### src/rtl/lstm_wi_fetch_seq.sv
// Streams the LSTM input-weight ROM to the gate MAC array, DEPTH rows per timestep,
// through one registered output stage with valid/ready backpressure.
module lstm_wi_fetch_seq #(
    parameter int D_WL      = 24,
    parameter int UNITS_NUM = 5,
    parameter int DEPTH     = 156,
    parameter int ADDR_W    = 8
) (
    input  logic                        clk,
    input  logic                        rst,
    input  logic                        start,
    input  logic [7:0]                  num_steps,
    input  logic                        abort,
    output logic [ADDR_W-1:0]           rom_addr,
    input  logic [UNITS_NUM*D_WL-1:0]   rom_data,
    output logic [UNITS_NUM*D_WL-1:0]   w_data,
    output logic                        w_valid,
    input  logic                        w_ready,
    output logic [ADDR_W-1:0]           w_addr,
    output logic                        w_first,
    output logic                        w_last,
    output logic [7:0]                  w_step,
    output logic                        busy,
    output logic                        done
);

    localparam logic [ADDR_W-1:0] LAST_ADDR = ADDR_W'(DEPTH - 1);

    typedef enum logic [1:0] {IDLE, RUN, DRAIN} state_t;

    state_t     state;
    logic [7:0] n_steps;
    logic [7:0] step;
    logic       ld;

    assign ld   = (state == RUN) && (!w_valid || w_ready);
    assign busy = (state != IDLE);

    always_ff @(posedge clk or posedge rst) begin
        if (rst) begin
            state    <= IDLE;
            n_steps  <= '0;
            step     <= '0;
            rom_addr <= '0;
            w_data   <= '0;
            w_valid  <= 1'b0;
            w_addr   <= '0;
            w_first  <= 1'b0;
            w_last   <= 1'b0;
            w_step   <= '0;
            done     <= 1'b0;
        end else begin
            done <= 1'b0;
            case (state)
                IDLE: begin
                    rom_addr <= '0;
                    w_valid  <= 1'b0;
                    if (start) begin
                        if (num_steps != 8'd0) begin
                            n_steps <= num_steps;
                            step    <= '0;
                            state   <= RUN;
                        end else begin
                            done <= 1'b1;
                        end
                    end
                end
                RUN: begin
                    if (abort) begin
                        state    <= IDLE;
                        w_valid  <= 1'b0;
                        rom_addr <= '0;
                    end else if (ld) begin
                        w_data  <= rom_data;
                        w_addr  <= rom_addr;
                        w_first <= (rom_addr == '0);
                        w_last  <= (rom_addr == LAST_ADDR);
                        w_step  <= step;
                        w_valid <= 1'b1;
                        if (rom_addr < LAST_ADDR) begin
                            rom_addr <= rom_addr + ADDR_W'(1);
                        end else begin
                            // Wrap explicitly at DEPTH-1; final step hands the last beat to DRAIN.
                            rom_addr <= '0;
                            if (step == n_steps - 8'd1)
                                state <= DRAIN;
                            else
                                step <= step + 8'd1;
                        end
                    end
                end
                DRAIN: begin
                    if (abort) begin
                        state    <= IDLE;
                        w_valid  <= 1'b0;
                        rom_addr <= '0;
                    end else if (w_ready) begin
                        w_valid <= 1'b0;
                        done    <= 1'b1;
                        state   <= IDLE;
                    end
                end
                default: state <= IDLE;
            endcase
        end
    end

endmodule

### config.mk
export PLATFORM = asap7
export DESIGN_NAME = lstm_wi_fetch_seq
export DESIGN_NICKNAME = d
export VERILOG_FILES = /design/src/rtl/lstm_wi_fetch_seq.sv
export SDC_FILE = /design/constraint.sdc
export NUM_CORES = 1
export LEC_CHECK = 0
export BUFFER_PORTS_ARGS = -buffer_cell BUFx2_ASAP7_75t_R
export CORE_AREA = 1 1 11.9 22.8
export CORNER = BC
export DETAILED_ROUTE_END_ITERATION = 10
export DIE_AREA = 0 0 12.9 23.8
export PLACE_DENSITY = 0.78
export SYNTH_ARGS = -nofsm -noshare
export SYNTH_HDL_FRONTEND = slang
export SYNTH_SLANG_ARGS = --single-unit
### constraint.sdc
# times in ps, capacitances in fF
create_clock -name clk -period 460 [get_ports clk]
set_input_delay 92 -clock clk [delete_from_list [all_inputs] [get_ports clk]]
set_output_delay 92 -clock clk [all_outputs]
set_load 1 [all_outputs]
==> results by group, run 1 <==
Pwr
  • Worst vdd ir: 0.00852 V
  • Cell Pwr Density: 14400 nW/um2
  • Leak Pwr: 75.4 nW

Drt
  • DRT iter0 DRCs: 232
  • Vias: 9001
  • DRT Wirelength: 2.79 mm
  • Residual DRC count: 0
  • Drt pass-1 iters: 4
  • Vias per cell: 6.44
  • Drt wl/cell: 1.99 um
  • DRT antenna net count: 0

Hold path
  • Worst hold path class: flop to flop

Setup path
  • Bufs and invs on worst path: 1
  • Worst Setup SP: state[0]
  • Critical path launch point type: flop
  • Critical Path Fanout Max: 79
  • Setup Crit Path Kind: flop to flop
  • Cell chain of the critical path: NOR2x1 -> NAND2x2 -> BUFx3 -> OR3x1 -> OA21x2
  • CP Capture Type: flop
  • Top delay family on crit path: simple AND/OR/NAND/NOR gates
  • WP data required: 502 ps
  • Critical Path Stages: 5
  • Crit path DAT: 321 ps
  • Worst setup path endpoint: w_data[72]
  • R2R Path Start: state[0]
  • Crit path largest cell delay: 60 ps
  • FF-to-FF End: w_data[72]
  • FF-to-FF setup slack: 181 ps
  • CP max stage cell: DFFASRHQNx1
  • R2r worst-path depth: 5

Finish
  • Most frequent cells in the layout: BUFx2 (281), DFFASRHQNx1 (166), TIEHIx1 (166)
  • Area growth syn-to-layout: 32.6%
  • # nets final: 1357
  • N_diodes: 0
  • Leading cell type in the layout, fill and taps excluded: BUFx2
  • Share of cells above drive strength 1: 41.7%
  • Final Cell Area: 153 um2

Global routing
  • First-pass GRT wire length: 4.32 mm
  • Vias in the first global route: 8416
  • GRT Residual Overflow: 0
  • Global-route usage over all layers: 11.1%
  • Pin count of the biggest net entering global routing: 82

Clocking
  • CTS Buffer Depth: 2
  • CTS tree: done
  • Clk slew on worst S/H paths: 11 ps
  • Post-cts gate resize count: 0
  • Setup bufs post-CTS: 0
  • Clock tree sinks: 166
  • Root buf cell: BUFx8
  • Number of hold buffers added after cts: 0
  • H-tree depth: 4
  • Clock latency on the worst-skew pair: 63 ps
  • CTS Buf Count: 17

Die
  • Die Wd: 12.9 um
  • Initial core utilization: 49.1%
  • Die area: 307 um2
  • Site Rows: 80
  • Die H: 23.8 um
  • Core footprint: 234 um2
  • Ports: 282

Synthesis
  • Ys flop type: DFFASRHQNx1
  • Compound-Gate Fraction of Synth Area: 17.4%
  • Yosys reg bits: 166
  • Post-synthesis sequential area ratio: 54.7%
  • Synth Warn #: 1
  • Avg Cell Area, Syn: 0.144 um2
  • Largest family of logic cells by synthesized area: compound AO/OA/AOI/OAI gates
  • Adder-cell area share of the yosys netlist: 0%
  • Synthesized area: 115 um2
  • Synth async-reset ratio: 100%
  • Area fraction in and, or, nand and nor cells after synthesis: 16.8%
  • Cell count after synthesis: 800
  • Yosys cell types: 31
  • Xor/xnor cell area share of the yosys netlist: 1.56%

Timing
  • Min Tclk post-route: 279 ps
  • Final hold violation count: 0
  • Final worst slack: 181 ps
  • Final setup vio count: 0
  • Final worst path period share: 60.6%
  • Top achievable clock speed: 3590 MHz
  • Final Max Tran Viols: 0
  • Setup tns final: 0 ps
  • RSZ-0062 raised after global routing: false
  • Hold Slack: 39.7 ps
  • Slew headroom: 24.1%
  • Worst Tran Pin Value: 243 ps
  • Fin Clk Skew: 8.08 ps

Placed design
  • Pre-CTS setup slack: 162 ps
  • IO buf count: 281
  • GPL Wtd Cong: 0.560
  • Dpl hpwl: 2.06 mm
  • Placed Instance Area: 145 um2

Run
  • Max cap viols: 0

Status
  • Status: completed
per-layer routing:
| layer | GRT usage (%) | routed length (um) | up-vias |
|---|---|---|---|
| M1 | - | - | 3275 |
| M2 | 21.8 | 844 | 4895 |
| M3 | 23.5 | 1440 | 652 |
| M4 | 3.64 | 286 | 179 |
| M5 | 5.42 | 211 | 0 |
| M6 | 0 | 0 | 0 |
| M7 | 0 | 0 | - |
report_power, final:
| part | total, mW | switching [mW] | internal [mW] | leakage, nW |
|---|---|---|---|---|
| logic | 0.761 | 0.354 | 0.407 | 48.7 |
| clock network | 0.643 | 0.260 | 0.384 | 6.86 |
| registers | 0.799 | 0.0637 | 0.735 | 19.9 |
cell families (layout without fill, tap and decap cells):
kind of cell / count (synthesis) / count (layout)
AOI/OAI and AO/OA: 189 / 189
and+or+nand+nor: 217 / 217
xor gates and xnor gates: 11 / 11
DFF: 166 / 166
buffers and inverters: 216 / 488
other: 1 / 166
per-stage QoR:
step	total power, mW	instances	util, %
6_report	2.20	1397	65.1
4_1_cts	2.21	1397	65.1
3_5_place_dp	1.57	1365	61.8
3_3_place_gp	1.56	1365	61.8
2_1_floorplan	1.32	965	-
5_1_grt	2.27	1397	65.1
registers in the layout, summed over array words and instances (netlist names):
register,flops
state,2
rom_addr,8
w_data,120
done,1
n_steps,8
w_last,1
w_first,1
w_step,8
step,8
w_addr,8
w_valid,1
synthesized netlist by cell type, types with 2 or more instances:
cell type,instances,area share (%)
INVx1,165,6.3
XNOR2x1,2,0.30
AOI211x1,2,0.30
DFFASRHQNx1,166,55
OAI21x1,2,0.20
AO22x1,3,0.34
OR3x1,146,11
OA211x2,4,0.41
OR2x2,14,1.1
NOR2x1,13,0.99
AND3x1,10,0.76
XOR2x2,5,0.70
AND4x1,3,0.27
OR4x1,8,0.71
XNOR2x2,4,0.56
AOI21x1,2,0.20
AO211x2,2,0.41
AO21x1,9,0.68
AO32x1,9,0.91
NAND2x1,15,1.1
BUFx2,50,3.2
OA21x2,153,14
AND2x2,5,0.38
cell type report:
cell class	count	area (um2)
Clock buffer	19	5.77
Multi-Input combinational cell	417	41.3
Tap cell	160	4.67
Timing Repair Buffer	291	21.5
Fill cell	1250	81.8
Tie cell	166	7.26
Inverter	165	7.25
Clock inverter	13	1.92
Sequential cell	166	62.9
worst min path at each step:
stage          slack (ps)          to         start  cells after the start
3_5_place_dp           39      w_last        w_last                      1
4_1_cts                40      w_last        w_last                      1
6_report               40      w_last        w_last                      1
2_1_floorplan          37      w_last        w_last                      1
3_3_place_gp           39      w_last        w_last                      1
5_1_grt                41  n_steps[1]  num_steps[1]                      2
worst reg2reg max path, stage delays in order (launching register included):
cell and delay, ps:
DFFASRHQNx1 60, NOR2x1 27, NAND2x2 19, BUFx3 39
OR3x1 97, OA21x2 16
(Power assumes the default switching activity.)
==> run 2: changes to the inputs <==
CORE_AREA = 1 1 12.1 23.3   (was 1 1 11.9 22.8)
DIE_AREA = 0 0 13.1 24.3   (was 0 0 12.9 23.8)
clock period = 228 ps   (was 460 ps; I/O delays follow)
==> results by group, run 2 (synthesis gave the netlist of run 1 again) <==
Global routing
  • Global-route usage over all layers: 10.1% (-0.98 points)
  • Vias in the first global route: 8432 (+0.19%)
  • Pin count of the biggest net entering global routing: 103 (+26%)
  • GRT Residual Overflow: 0 (unchanged)
  • First-pass GRT wire length: 4.16 mm (-3.7%)

Drt
  • Residual DRC count: 0 (unchanged)
  • DRT antenna net count: 0 (unchanged)
  • Vias per cell: 6.21 (-3.6%)
  • Drt wl/cell: 1.84 um (-7.9%)
  • WL M2: 900 um (+6.6%)
  • M3 WL: 1.25 mm (-14%)
  • Drt pass-1 iters: 4 (unchanged)
  • DRT iter0 DRCs: 116 (-50%)
  • DRT Wirelength: 2.64 mm (-5.3%)
  • M4 Wirelength: 367 um (+28%)
  • Vias: 8930 (-0.79%)

Placed design
  • Dpl hpwl: 2.00 mm (-2.7%)
  • IO buf count: 281 (unchanged)
  • Placed Instance Area: 148 um2 (+1.8%)
  • Placed insts: 1393 (+2.1%)
  • GPL Wtd Cong: 0.543 (-3.0%)

Hold path
  • Worst hold path class: input port to asynchronous set/reset pin

Finish
  • Final Cell Area: 156 um2 (+2.2%)
  • Area growth syn-to-layout: 35.5%
  • Share of cells above drive strength 1: 43.4% (+1.7 points)
  • Final std cells w/o fill: 1437 (+2.9%)
  • Largest register by flop count: w_data
  • Largest register FFs: 120 (unchanged)
  • Leading cell type in the layout, fill and taps excluded: BUFx2
  • # nets final: 1393 (+2.7%)
  • Most frequent cells in the layout: BUFx2 (289), DFFASRHQNx1 (166), TIEHIx1 (166)
  • N_diodes: 0 (unchanged)

Die
  • Die Wd: 13.1 um (+1.6%)
  • Ports: 282 (unchanged)
  • Site Rows: 82 (+2.5%)
  • Core footprint: 245 um2 (+4.5%)
  • Die area: 318 um2 (+3.7%)
  • Die H: 24.3 um (+2.1%)
  • Initial core utilization: 47.0% (-2.1 points)

Timing
  • Top achievable clock speed: 4400 MHz (+23%)
  • Slew headroom: 45.4% (+21 points)
  • Final worst path period share: 99.7% (+39 points)
  • Hold Slack: 3.29 ps (-36.4 ps)
  • Fin Clk Skew: 6.11 ps (-1.97 ps)
  • Final setup vio count: 0 (unchanged)
  • Final hold violation count: 0 (unchanged)
  • Setup tns final: 0 ps (unchanged)
  • Worst Tran Pin Value: 175 ps (-68.1 ps)
  • Final Max Tran Viols: 0 (unchanged)
  • Min Tclk post-route: 227 ps (-51.4 ps)

Clocking
  • Clock latency on the worst-skew pair: 61 ps (-2 ps)
  • H-tree depth: 4 (unchanged)
  • Root buf cell: BUFx8
  • Clock tree sinks: 166 (unchanged)
  • CTS Buffer Depth: 2 (unchanged)
  • CTS Buf Count: 17 (unchanged)
  • CTS tree: done
  • Clk slew on worst S/H paths: 11 ps (about the same)

Pwr
  • Leak Pwr: 78.9 nW (+4.6%)
  • Cell Pwr Density: 28500 nW/um2 (+97%)
  • Final Power: 4.44 mW (+100%)
  • Worst vdd ir: 0.0159 V (+86%)

Setup path
  • Crit path DAT: 279 ps (-41 ps)
  • Critical Path Fanout Max: 102 (+29%)
  • CP Capture Type: flop
  • Setup Crit Path Kind: flop to flop
  • Critical path launch point type: flop
  • R2r worst-path depth: 4 (-1)
  • WP data required: 280 ps (-222 ps)

Run
  • Max cap viols: 0 (unchanged)

Status
  • Status: completed
## run 2: critical path: stages (launching register included)
cell and delay, ps:
DFFASRHQNx1 57, NOR2x2 22, BUFx6f 31, OR3x1 42
OA21x2 14
## run 2: power by group
group,total (mW),internal (mW),leakage (nW),switching [mW]
clock network,1.28,0.779,6.79,0.497
registers,1.61,1.48,19.9,0.124
logic,1.56,0.843,52.3,0.717
total,4.44,3.11,78.9,1.34
## run 2: routing by layer
layer,vias to the layer above,part of all wire [%],global-route usage [%]
M1,3348,-,-
M2,4824,34,22.7
M3,630,47,19.6
M4,128,14,4.30
M5,0,4.7,3.35
M6,0,0,0
M7,-,0,0
## run 2: area by class of cell
cell class | count | area (um2)
Tap cell | 164 | 4.78
Timing Repair Buffer | 327 | 24.9
Fill cell | 1246 | 89.1
Clock inverter | 11 | 1.50
Clock buffer | 21 | 5.96
Inverter | 165 | 7.25
Multi-Input combinational cell | 417 | 41.3
Tie cell | 166 | 7.26
Sequential cell | 166 | 62.9
## run 2: stage by stage
stage / util (%) / setup WS, ps
3_3_place_gp: 60.2 / 3.99
3_5_place_dp: 60.2 / -0.803
6_report: 63.6 / 0.779
5_1_grt: 63.6 / -0.0457
4_1_cts: 63.5 / -0.477
2_1_floorplan: - / 14.0
## run 2: path summary, 6_finish.rpt
kind	from	end	slack [ps]
min in group clk	w_ready	done	5
max reg2reg	w_valid	w_data[88]	0.8
max in group asynchronous	rst	w_data[7]	146
min	rst	w_data[68]	3
max	w_valid	w_data[88]	0.8
min reg2reg	w_last	w_last	40
## run 2: what timing repair did
action | in CTS | in global routing
setup buffers | 2 | 3
hold buffers | 5 | 2
pin swaps | 2 | 9
setup endpoints to repair | 7 | 8
endpoints found under the hold margin | 5 | 2
gates resized for setup | 0 | 2
